File: config.mk
export PLATFORM = ihp-sg13g2
export DESIGN_NAME = ball_motion
export DESIGN_NICKNAME = d
export VERILOG_FILES = /design/src/rtl/ball_motion.sv
export SDC_FILE = /design/constraint.sdc
export NUM_CORES = 1
export LEC_CHECK = 0
export ABC_AREA = 1
export BUFFER_PORTS_ARGS = -buffer_cell sg13g2_buf_2
export CORE_UTILIZATION = 25
export CTS_BUF_LIST = sg13g2_buf_4 sg13g2_buf_8 sg13g2_buf_16
export DETAILED_ROUTE_END_ITERATION = 10
export PLACE_DENSITY_LB_ADDON = 0.3
export SLEW_MARGIN = 30
export SYNTH_ARGS = -nofsm -noshare
export SYNTH_HDL_FRONTEND = slang
export SYNTH_SLANG_ARGS = --single-unit
export TNS_END_PERCENT = 30
File: constraint.sdc
create_clock -name clock -period 3.3 [get_ports clock]
set_input_delay 0.33 -clock clock [delete_from_list [all_inputs] [get_ports clock]]
set_output_delay 0.33 -clock clock [all_outputs]
set_load 0.1 [all_outputs]
File: src/rtl/ball_motion.sv
// Per-frame ball position engine: advances and bounces a square ball at the start of vertical blanking.
// Also produces a registered inside-ball flag for the pixel currently being scanned.
module ball_motion #(
    parameter int FIELD_W   = 1280,
    parameter int FIELD_H   = 1024,
    parameter int BALL_SIZE = 16,
    parameter int SPEED_X   = 4,
    parameter int SPEED_Y   = 3,
    parameter int INIT_X    = 632,
    parameter int INIT_Y    = 504
) (
    input  logic        clock,
    input  logic        reset,
    input  logic [11:0] display_col,
    input  logic [10:0] display_row,
    input  logic        enable,
    output logic [11:0] ball_x,
    output logic [10:0] ball_y,
    output logic        dir_x,
    output logic        dir_y,
    output logic        bounce,
    output logic        corner,
    output logic        in_ball,
    output logic [15:0] frame_count
);

    typedef enum logic [1:0] {
        IDLE,
        UPD_X,
        UPD_Y,
        COMMIT
    } state_t;

    localparam logic [12:0] X_MAX13   = 13'(FIELD_W - BALL_SIZE);
    localparam logic [11:0] X_MAX12   = 12'(FIELD_W - BALL_SIZE);
    localparam logic [11:0] Y_MAX12   = 12'(FIELD_H - BALL_SIZE);
    localparam logic [10:0] Y_MAX11   = 11'(FIELD_H - BALL_SIZE);
    localparam logic [12:0] SX13      = 13'(SPEED_X);
    localparam logic [11:0] SX12      = 12'(SPEED_X);
    localparam logic [11:0] SY12      = 12'(SPEED_Y);
    localparam logic [10:0] SY11      = 11'(SPEED_Y);
    localparam logic [12:0] SIZE13    = 13'(BALL_SIZE);
    localparam logic [11:0] SIZE12    = 12'(BALL_SIZE);
    localparam logic [11:0] COL_LIMIT = 12'(FIELD_W);
    localparam logic [10:0] ROW_LIMIT = 11'(FIELD_H);

    state_t      state_q, state_d;
    logic [11:0] nx, nx_d;
    logic [10:0] ny, ny_d;
    logic        ndx, ndx_d;
    logic        ndy, ndy_d;
    logic        hit_x, hit_x_d;
    logic        hit_y, hit_y_d;
    logic        commit;
    logic        count_frame;
    logic        start;
    logic [12:0] sum_x;
    logic [11:0] sum_y;
    logic [12:0] col_end;
    logic [11:0] row_end;
    logic        in_ball_d;

    assign start = (display_col == 12'd0) && (display_row == ROW_LIMIT);

    // Extended sums so the right/bottom edge compare cannot wrap.
    assign sum_x = {1'b0, nx} + SX13;
    assign sum_y = {1'b0, ny} + SY12;

    always_comb begin
        state_d     = state_q;
        nx_d        = nx;
        ny_d        = ny;
        ndx_d       = ndx;
        ndy_d       = ndy;
        hit_x_d     = hit_x;
        hit_y_d     = hit_y;
        commit      = 1'b0;
        count_frame = 1'b0;
        case (state_q)
            IDLE: begin
                if (start) begin
                    count_frame = 1'b1;
                    if (enable) begin
                        state_d = UPD_X;
                        nx_d    = ball_x;
                        ny_d    = ball_y;
                        ndx_d   = dir_x;
                        ndy_d   = dir_y;
                    end
                end
            end
            UPD_X: begin
                state_d = UPD_Y;
                if (ndx && (sum_x >= X_MAX13)) begin
                    nx_d    = X_MAX12;
                    ndx_d   = 1'b0;
                    hit_x_d = 1'b1;
                end else if (!ndx && (nx < SX12)) begin
                    nx_d    = 12'd0;
                    ndx_d   = 1'b1;
                    hit_x_d = 1'b1;
                end else if (ndx) begin
                    nx_d = nx + SX12;
                end else begin
                    nx_d = nx - SX12;
                end
            end
            UPD_Y: begin
                state_d = COMMIT;
                if (ndy && (sum_y >= Y_MAX12)) begin
                    ny_d    = Y_MAX11;
                    ndy_d   = 1'b0;
                    hit_y_d = 1'b1;
                end else if (!ndy && (ny < SY11)) begin
                    ny_d    = 11'd0;
                    ndy_d   = 1'b1;
                    hit_y_d = 1'b1;
                end else if (ndy) begin
                    ny_d = ny + SY11;
                end else begin
                    ny_d = ny - SY11;
                end
            end
            COMMIT: begin
                state_d = IDLE;
                commit  = 1'b1;
                hit_x_d = 1'b0;
                hit_y_d = 1'b0;
            end
            default: state_d = IDLE;
        endcase
    end

    assign col_end = {1'b0, ball_x} + SIZE13;
    assign row_end = {1'b0, ball_y} + SIZE12;

    always_comb begin
        in_ball_d = (display_col >= ball_x) && ({1'b0, display_col} < col_end) &&
                    (display_row >= ball_y) && ({1'b0, display_row} < row_end) &&
                    (display_col < COL_LIMIT) && (display_row < ROW_LIMIT);
    end

    always_ff @(posedge clock or posedge reset) begin
        if (reset) begin
            state_q     <= IDLE;
            nx          <= 12'(INIT_X);
            ny          <= 11'(INIT_Y);
            ndx         <= 1'b1;
            ndy         <= 1'b1;
            hit_x       <= 1'b0;
            hit_y       <= 1'b0;
            ball_x      <= 12'(INIT_X);
            ball_y      <= 11'(INIT_Y);
            dir_x       <= 1'b1;
            dir_y       <= 1'b1;
            bounce      <= 1'b0;
            corner      <= 1'b0;
            in_ball     <= 1'b0;
            frame_count <= 16'd0;
        end else begin
            state_q <= state_d;
            nx      <= nx_d;
            ny      <= ny_d;
            ndx     <= ndx_d;
            ndy     <= ndy_d;
            hit_x   <= hit_x_d;
            hit_y   <= hit_y_d;
            // Position and direction change together so a frame never sees a half update.
            if (commit) begin
                ball_x <= nx;
                ball_y <= ny;
                dir_x  <= ndx;
                dir_y  <= ndy;
            end
            bounce  <= commit & (hit_x | hit_y);
            corner  <= commit & hit_x & hit_y;
            in_ball <= in_ball_d;
            if (count_frame) begin
                frame_count <= frame_count + 16'd1;
            end
        end
    end

endmodule

=== Word-level counts from Yosys, hierarchy flattened ===
Cells that the tools add are included.

* Add/subtract/negate cells: 9
* Reduce and logical (&&, ||, !) cells: 25
* Mux-type cells: 32
* Bitwise gates (word level): 4
* Equal/unequal tests: 8
* Magnitude comparators: 10

{| class="wikitable"
|+ Operators by type and width
! cell !! number
|-
| $mux 12 || 5
|-
| $mux 11 || 5
|-
| $pmux 12 s2 || 1
|-
| $pmux 11 s2 || 1
|-
| $add 16x1->16 const B || 1
|-
| $add 12x3->13 const B || 1
|-
| $add 12x5->13 const B || 1
|-
| $ge 13x11->1 const B || 1
|-
| $lt 12x13->1 || 1
|-
| $mux 1 || 13
|-
| $add 11x2->12 const B || 1
|-
| $add 11x5->12 const B || 1
|-
| $add 12x3->12 const B || 1
|-
| $ge 12x10->1 const B || 1
|-
| $ge 12x12->1 || 1
|-
| $logic_not 12->1 || 1
|-
| $lt 11x12->1 || 1
|-
| $lt 12x11->1 const B || 1
|-
| $lt 12x3->1 const B || 1
|-
| $sub 12x3->12 const B || 1
|-
| $add 11x2->11 const B || 1
|-
| $eq 11x11->1 const B || 1
|-
| $ge 11x11->1 || 1
|-
| $lt 11x11->1 const B || 1
|-
| other kinds (18) || 44
|}

* Bits in registers: 73
* Input bits: 26
* Output and inout port bits: 44

=== Logic depth before layout (Yosys ltp) ===
Gate-level depths: netlist of the first run.

* Depth in word-level cells: 7
* Depth in mapped cells: 15

=== Least setup slack after synthesis of the first run ===
No wires, ideal clock.

* Kind: reg2reg
* From: register frame_count[0]
* To: register frame_count[14]
* Setup time: 138 ps
* Buffers on the path: 0
* Data arrival time: 1444 ps
* Stages on the path, launching flop included: 11
* Path slack: 1718 ps
* Path through: dfrbpq_1 -> nand3_1 -> nor4_1 -> nand2_1 -> nor2_1 -> nand3_1 -> inv_1 -> nand3_1 -> nor3_2 -> nand2_1 -> xnor2_1

* Longest elaborated chain between the ends: 1

{| class="wikitable"
|+ Ends and longest elaborated chain
! element !! RTL line !! RTL
|-
| start, declared || 24 || <nowiki>output logic [15:0] frame_count</nowiki>
|-
| start signal, assigned || 179 || <nowiki>frame_count <= frame_count + 16'd1;</nowiki>
|-
| $add 16x1->16 || 179 ||
|}

No other way between the ends.
A chain may end at the register's enable or synchronous reset.

=== Worst setup path in the final report of the first run ===
* From: register nx[2]
* To: register nx[3]

* Longest elaborated chain between the ends: 5
* Elaborated cells between the ends (all ways): 11

{| class="wikitable"
|+ Ends and longest elaborated chain
! element !! RTL line !! RTL
|-
| start, declared || 48 || <nowiki>logic [11:0] nx, nx_d;</nowiki>
|-
| start signal, assigned || 146 || <nowiki>nx <= 12'(INIT_X);</nowiki>
|-
| start signal, assigned || 162 || <nowiki>nx <= nx_d;</nowiki>
|-
| $add 12x3->13, or another cell as far along || 66 || <nowiki>assign sum_x = {1'b0, nx} + SX13;</nowiki>
|-
| $ge 13x11->1, or another cell as far along || 94 || <nowiki>if (ndx && (sum_x >= X_MAX13)) begin</nowiki>
|-
| $logic_and 1x1->1 or $mux 12 (tied branches) || 94, 98 ||
|-
| $mux 12 * || 94 ||
|-
| $pmux 12 s2 * || 79 || <nowiki>case (state_q)</nowiki>
|}

Mark *: on every way between the ends. The rest lies on a longest branch, timed or not.

==> metrics, run 1 <==
Cell Area, Synth around 8500 um2; Worst-path clk slew 0.03 ns; vias in the first global route 4,469; TNS Setup 0 ns; sequential area share after synthesis 41.9%; Syn Nets between 600 and 700; Die X 220 um; Final min period 1.61 ns; global-route wire length before repair between 20 and 30 mm; vias about 4.3k; DR DRC count 0; Metal3 Routed Length 8.44 mm; clk sink count 73; initial antenna violation count 0; port buffer count 69; switching power total between 1.5 and 2 mW; # placed instances between 700 and 800; number of diodes 0; count of cell types in the netlist 32; Final WS setup ~1.7 ns; layout cell share with drive strength beyond 1 15.3%; clock power share between 20% and 30%; Comb power frac between 30% and 40%; CP endpoint nx[3]; largest family of logic cells by synthesized area simple AND/OR/NAND/NOR gates; wire per inst 25.2 um; clock buffer depth 2; xor and xnor area share after synthesis 6.46%; post-cts sizing count 0; routed vias/inst 5.77; fin nets between 700 and 800; Final Max Tran Viols 0; WP data required 3.49 ns; H-tree lvl count 4; Power per Cell Area 487 nW/um2; FF-to-FF setup slack 1.69 ns; Pint around 3.0 mW; Switching Fraction around two fifths; Synth top area share 41.9%; Yosys reg bits 73; RSZ-0062 raised after global routing no; CTS Buf Count 17; Reg power frac 38.7%; CP Class reg -> reg; status complete, but fails checks; routed wl Metal4 191 um; syn avg cell area 13.1 um2; Finished Layout Cells 752; worst r2r src nx[2]; largest cells by area after synthesis dfrbpq_1 42%, nand2_1 12%, inv_1 6.2%; post-route ant nets 0; gpl congestion 0.461; # setup viols final 0; Final Skew 0.0205 ns; n_taps 0; Max-slew headroom 89.9%; IO Pins 70; Final HPWL DP 15.2 mm; grt total ovfl 0; WP data arrival ~1.8 ns; Hold Crit Class in -> reg; max frequency 0.621 GHz; Setup Buffers After CTS 0; Worst Setup End Kind register; Fin. Hold Viols 0; pre-CTS WS 1.37 ns; max-fanout violation count 1; GR Util All Layers 5.35%; startpoint of the worst hold path enable; Simple-Gate Fraction of Synth Area roughly 27%; largest area contributor in the netlist dfrbpq_1; pin count of the biggest net entering global routing 17; CP startpoint kind register; Max Cap Viol 0; die height 220 um; DIE AREA around 48,000 um2; Syn. warnings 1; Area Overhead vs Synth 16.3%; wl on Metal2 10.3 mm; period utilisation layout 48.8%; leak pwr between 1500 and 2000 nW; Pre-Repair DR Iteration Count 6; CP Launch Point nx[2]; core area 33,400 um2; worst-margin pin slew 0.252 ns; Worst Reg-to-Reg Cells 12; failing checks max-fanout violations; post-synthesis compound-gate area fraction 14.2%; Worst-Skew Late Latency 0.31 ns; RR Endpoint nx[3]; Starting Density 25.5%; post-synthesis mux area share 0.213%; Gate Count Post-Synth 650; CP max FO 8; Total Wirelength 18.9 mm; FP Rows 48; clock root buffer buf_8; DRT iter0 DRCs 160; peak supply drop 4570 uV; CTS tree built; hold_buf cts 0
state kept, by name, summed over array words and instances (netlist names), 2 cells and up:
name	cells
nx	12
frame_count	16
ball_x	12
ball_y	11
ny	11
state_q	2
power groups by stage:
| stage | clock [mW] | combinational [mW] | sequential [mW] |
|---|---|---|---|
| after global placement | 0 | 1.92 | 1.90 |
| after detailed placement | 0 | 1.91 | 1.89 |
| after global routing | 1.11 | 2.13 | 1.92 |
| final | 1.05 | 1.91 | 1.87 |
| after CTS | 1.07 | 1.93 | 1.88 |
| after floorplan | 0 | 1.39 | 2.01 |
worst min-delay path by stage:
| stage | end | slack, ns | cells past startpoint |
|---|---|---|---|
| 6_report | ny[10] | 0.24 | 3 |
| 2_1_floorplan | hit_x | 0.27 | 2 |
| 4_1_cts | ny[10] | 0.23 | 3 |
| 5_1_grt | ny[10] | 0.26 | 3 |
| 3_3_place_gp | frame_count[15] | 0.27 | 1 |
| 3_5_place_dp | frame_count[15] | 0.27 | 1 |
metal layers:
metal | global-route usage (%) | up-vias | share of wire, %
Metal4 | 0 | 0 | 1.0
Metal5 | 0 | - | 0
Metal2 | 13.0 | 1954 | 54
Metal1 | - | 2341 | -
Metal3 | 8.81 | 41 | 45
synthesized netlist by cell type:
master / instances
a21o_1: 1
a21oi_1: 48
a21oi_2: 1
a221oi_1: 3
a22oi_1: 30
and2_1: 1
and3_1: 2
buf_1: 13
buf_2: 4
buf_4: 2
buf_8: 4
dfrbpq_1: 73
inv_1: 98
inv_2: 3
inv_4: 3
mux2_1: 1
nand2_1: 146
nand2_2: 6
nand2b_1: 7
nand3_1: 36
nand3b_1: 3
nand4_1: 3
nor2_1: 59
nor2_2: 10
nor2b_1: 3
nor3_1: 3
nor3_2: 3
nor4_1: 1
nor4_2: 3
o21ai_1: 42
xnor2_1: 34
xor2_1: 4
metrics by stage:
stage / total power, mW / util, % / instance area [um2] / hold WS, ns
global placement: 3.81 / 27.3 / 9140 / 0.273
detailed placement: 3.81 / 27.3 / 9140 / 0.272
CTS: 4.88 / 29.7 / 9930 / 0.227
global route: 5.15 / 29.7 / 9930 / 0.265
finish: 4.84 / 29.7 / 9930 / 0.238
floorplan: 3.39 / - / 8540 / 0.265
cell usage in the layout (no fill, tap or decap):
master / count
nand2_2: 6
nand3b_1: 3
and2_1: 1
mux2_1: 1
dfrbpq_1: 73
o21ai_1: 42
buf_2: 69
a221oi_1: 3
xor2_1: 4
nor2b_1: 3
buf_8: 1
nor4_1: 1
xnor2_1: 34
a22oi_1: 30
a21oi_2: 1
nand4_1: 3
nor2_1: 59
a21o_1: 1
a21oi_1: 48
inv_4: 3
buf_1: 32
inv_1: 105
buf_16: 16
nor4_2: 3
nor3_1: 3
nor2_2: 10
nand3_1: 36
nand2_1: 146
nand2b_1: 7
and3_1: 2
nor3_2: 3
inv_2: 3
worst max-delay path, stage by stage, from the launching register on:
cell	delay, ns
dfrbpq_1	0.22
nand2_2	0.10
nor2_2	0.10
nand3_1	0.13
xnor2_1	0.13
nand3_1	0.09
nand2_1	0.05
nand2_1	0.08
a21oi_1	0.15
buf_1	0.21
nand3_1	0.13
nand2_1	0.05
nand2_1	0.05
logic make-up after synthesis:
logic type             after synthesis
multiplexers                         1
AND/OR/NAND/NOR                    286
flip-flops                          73
XOR/XNOR                            38
AO/OA/AOI/OAI                      125
buffers and inverters              127
cell type report:
cell class / count / area (um2)
Inverter: 104 / 588
Clock inverter: 7 / 38.1
Multi-Input combinational cell: 450 / 4120
Timing Repair Buffer: 101 / 858
Clock buffer: 17 / 749
Sequential cell: 73 / 3580
Fill cell: 2335 / 23500
Power figures use the tool's default switching activity.
==> inputs of run 2 (changes only) <==
Clock period 3.3 ns to 1.6 ns, I/O delays scaled along.
==> metrics, run 2 (same netlist as run 1, synthesis figures left out) <==
Pre-Repair DR Iteration Count 4; Top reg by flops frame_count; Area Overhead vs Synth 19.5%; wl on Metal2 around 10 mm; CP max FO 8; Power per Cell Area ~1000 nW/um2; CP Class reg -> reg; Final WS setup 0.125 ns; GR Util All Layers 5.55%; max-fanout violation count 1; Final min period 1.48 ns; WHS Path Cells 3; Largest register FFs 16; Worst Reg-to-Reg Cells 12; period utilisation layout 92.2%; biggest registers after layout frame_count x16, ball_x x12, nx x12; crit-path cells inv_4 -> nand2_2 -> nor2_2 -> nand3_1 -> xnor2_1 -> nand3_1 -> nand2_1 -> nand2_1 -> a21oi_1 -> buf_4 -> nand3_1 -> a21oi_1; worst r2r src nx[3]; worst hold endpoint ny[10]; most frequent cells in the layout 146 x nand2_1, 104 x inv_1, 75 x buf_2, 72 x dfrbpq_1, 59 x nor2_1; CP peak stage delay 0.20 ns; vias in the first global route 4,603; Final Max Tran Viols 0; IO Pins 70; Final Skew ~0.0044 ns; Max-slew headroom 89.7%; max frequency just under 0.7 GHz; global-route wire length before repair 30.3 mm; RR Endpoint nx[8]; CP startpoint kind register; FP Rows 48; initial antenna violation count 0; fin nets 802; wire per inst 24.7 um; WP data required ~1.8 ns; Max Cap Viol 0; Final HPWL DP 15.5 mm; Hold Crit Class in -> reg; routed vias/inst between 5 and 6; DR DRC count 0; failing checks max-fanout violations; DRT iter0 DRCs 138; status complete, but fails checks; Metal3 Routed Length 8.60 mm; most common cell after layout, fill and taps aside nand2_1; grt total ovfl 0; Worst Setup End Kind register; port buffer count 69; clock buffer depth 2; pin count of the biggest net entering global routing 17; peak supply drop 16,700 uV; Die X about 220 um; leak pwr 1490 nW; crit path max-delay cell type dfrbpq_1; DIE AREA 48,300 um2; post-route ant nets 0; pre-CTS WS around 0.074 ns; clk sink count 73; WP data arrival approximately 1.7 ns; startpoint of the worst hold path enable; crit-path most repeated cell nand3_1; CTS tree built; hold slack around 0.065 ns; Total Wirelength 19.3 mm; layout cell share with drive strength beyond 1 16.4%; clock root buffer buf_8; Fin. Hold Viols 0; routed wl Metal4 400 um; number of diodes 0; n_taps 0; Worst-path clk slew 0.03 ns; CTS Buf Count 17; worst-margin pin slew 0.259 ns; core area about 33,000 um2; # setup viols final 0; Worst-Skew Late Latency 0.30 ns; H-tree lvl count 4; vias 4,460; FF-to-FF setup slack 0.12 ns; die height ~220 um; gpl congestion 0.486; Starting Density about a quarter
run 2: changes by cell type in the layout (fill, tap and decap cells not counted), sizes merged:
cell | before | now
buf | 118 | 147
run 2: cell type report:
| class | count | area (um2) |
|---|---|---|
| Multi-Input combinational cell | 450 | 4120 |
| Sequential cell | 73 | 3580 |
| Clock inverter | 7 | 38.1 |
| Inverter | 104 | 590 |
| Clock buffer | 17 | 749 |
| Fill cell | 2318 | 23200 |
| Timing Repair Buffer | 130 | 1120 |
run 2: per-stage QoR:
stage	setup TNS (ns)	cell area (um2)	total power, mW	utilization (%)	cells
floorplan	0	8540	6.99	-	650
global placement	0	9350	7.98	28.0	749
detailed placement	0	9350	7.98	28.0	749
CTS	0	10100	10.2	30.3	773
global route	-0.00268	10200	10.8	30.5	781
finish	0	10200	10.1	30.5	781
run 2: worst max-delay path, delay by kind of cell (launching register included):
family	cells	cell delay (ns)
buf+inv	2	0.19
simple gates	7	0.64
compound gates	2	0.19
xor+xnor	1	0.13
flops	1	0.20
run 2: layer usage:
metal	vias up	track usage, %	share of wire, %
Metal5	-	0	0
Metal4	0	0.146	2.1
Metal3	68	9.02	45
Metal2	1995	13.5	53
Metal1	2397	-	-
run 2: worst max-delay path by stage:
stage / depth (start not counted) / from / to
final: 12 / nx[3] / nx[8]
after floorplan: 10 / frame_count[0] / frame_count[14]
after CTS: 11 / nx[2] / nx[8]
after detailed placement: 11 / display_col[0] / frame_count[10]
after global routing: 11 / ny[1] / ny[9]
after global placement: 11 / display_col[0] / frame_count[10]
run 2: where the power goes:
group	internal, mW	total [mW]	switching [mW]
logic	1.30	4.13	2.83
registers	3.40	3.83	0.432
clock network	1.51	2.17	0.662
run 2: repair_timing:
action	CTS	global route
resized for setup	0	1
hold buffers	0	0
endpoints found under the setup margin	0	8
setup buffers	0	8
==> inputs of run 3 (changes only) <==
Settings changed: PLACE_DENSITY_LB_ADDON 0.3 to not set.
==> metrics, run 3 (same netlist as run 1, synthesis figures left out) <==
wire per inst 24.3 um; crit-path most repeated cell nand2_1; post-cts sizing count 0; WP data required 1.78 ns; Finished Layout Cells roughly 770; RR Endpoint ny[9]; leak pwr approximately 1500 nW; DRT iter0 DRCs 200; Final Power 10.0 mW; IO Pins 70; Reg power frac 38.4%; routed vias/inst 5.79; fin nets around 790; TNS Setup 0 ns; Die X ~220 um; GR Util All Layers 5.31%; post-route cell area 10,100 um2; Area Overhead vs Synth 18.0%; Final min period between 1.5 and 2 ns; WP depth 13; vias in the first global route 4,473; global-route wire length before repair a little under 30 mm; FP Rows 48; Total Wirelength 18.7 mm; crit-path cells inv_2 -> nand3_1 -> nor2_2 -> nand3_1 -> nor2_2 -> nand3_1 -> nor2_2 -> nand2_2 -> buf_8 -> nand2_1 -> nand2_1 -> nand2_1 -> nand2_1; vias 4,443; worst-margin pin slew 0.271 ns; Bufs and invs on worst path 2; H-tree lvl count 4; most frequent cells in the layout 146 x nand2_1, 104 x inv_1, 73 x dfrbpq_1, 73 x buf_2, 59 x nor2_1; Largest register FFs 16; CP Launch Point ny[2]; pin count of the biggest net entering global routing 17; crit path max-delay cell type dfrbpq_1; FF-to-FF setup slack about 0.1 ns; status complete, but fails checks; peak supply drop 30,100 uV; Max-slew headroom 89.2%; number of diodes 0; Max Cap Viol 0; Worst-Skew Late Latency about 0.3 ns; Comb power frac between 40 and 50%; Switching Fraction 38.7%; die height around 220 um; clock root buffer buf_8; Pre-Repair DR Iteration Count 4; kind of cell adding the most delay to the critical path simple AND/OR/NAND/NOR gates; clock power share about a fifth; Hold Crit Class in -> reg; CP peak stage delay 0.22 ns; RSZ-0062 raised after global routing yes; DP Area 9280 um2; gpl congestion 0.466; core area 33,400 um2; max-fanout violation count 1; worst r2r src ny[2]; Final Max Tran Viols 0; CP Class reg -> reg; most common cell after layout, fill and taps aside nand2_1; Final HPWL DP 15.2 mm; failing checks max-fanout violations; CP endpoint ny[9]; DIE AREA 48,300 um2; CP max FO 7; hold_buf cts 0; switching power total 3.88 mW; period utilisation layout between 90% and 100%; max frequency around 0.67 GHz; Worst Reg-to-Reg Cells 13; grt total ovfl 0; WP data arrival 1.68 ns; Final Skew 0.00661 ns; CTS tree built; layout cell share with drive strength beyond 1 approximately 16%; CP startpoint kind register; n_taps 0; port buffer count 69; DR DRC count 0; clk sink count between 70 and 80; initial antenna violation count 0; post-route ant nets 0; Power per Cell Area between 900 and 1000 nW/um2; Top reg by flops frame_count; Worst-path clk slew 0.03 ns; Worst Setup End Kind register; biggest registers after layout frame_count x16, ball_x x12, nx x12; clock buffer depth 2; # placed instances 744; Fin. Hold Viols 0; Setup Buffers After CTS 0; WHS Path Cells 3; Starting Density 25.5%; Core Util, Final 30.1%; Pint approximately 6 mW; CTS Buf Count 17; fillcell total 2,301; # setup viols final 0
-- run 3: per-layer routing --
metal   vias up  global-route usage [%]  wire, um  share of wire [%]
Metal1     2375                       -         -                  -
Metal2     2006                    13.0     10200                 54
Metal3       62                    8.52      8220                 44
Metal4        0                   0.137       322                1.7
Metal5        -                       0         0                  0
-- run 3: how the worst min path moves through the flow --
stage / start / to / slack (ns)
after floorplan: hit_x / hit_x / 0.27
after global placement: frame_count[15] / frame_count[15] / 0.27
after detailed placement: nx[0] / nx[0] / 0.28
after CTS: enable / ny[10] / 0.08
after global routing: enable / ny[10] / 0.10
final: enable / ny[10] / 0.09
-- run 3: tightest hold or removal path, stage by stage --
cell and delay [ns]:
buf_2 0.08, nand4_1 0.06, o21ai_1 0.05
-- run 3: final cells by class --
cell class / instances / area [um2] / share of cell area (%)
repair buffers: 117 / 1010 / 9.97
inverters: 104 / 590 / 5.85
flip-flops and latches: 73 / 3580 / 35.5
clock buffers: 17 / 749 / 7.43
clock inverters: 7 / 38.1 / 0.378
multi-input cells: 450 / 4120 / 40.9
-- run 3: through the flow --
step | worst slack (ns) | hold slack [ns]
6_report | 0.0977 | 0.0854
3_3_place_gp | 0.109 | 0.273
5_1_grt | -0.0142 | 0.104
2_1_floorplan | 0.0180 | 0.265
3_5_place_dp | 0.0758 | 0.284
4_1_cts | 0.0969 | 0.0779
-- run 3: power groups by stage --
stage / combinational [mW] / sequential, mW / clock (mW)
after floorplan: 2.86 / 4.13 / 0
after global placement: 3.99 / 3.88 / 0
after detailed placement: 4.01 / 3.89 / 0
after CTS: 4.04 / 3.86 / 2.18
after global routing: 4.45 / 3.93 / 2.25
final: 4.04 / 3.85 / 2.14
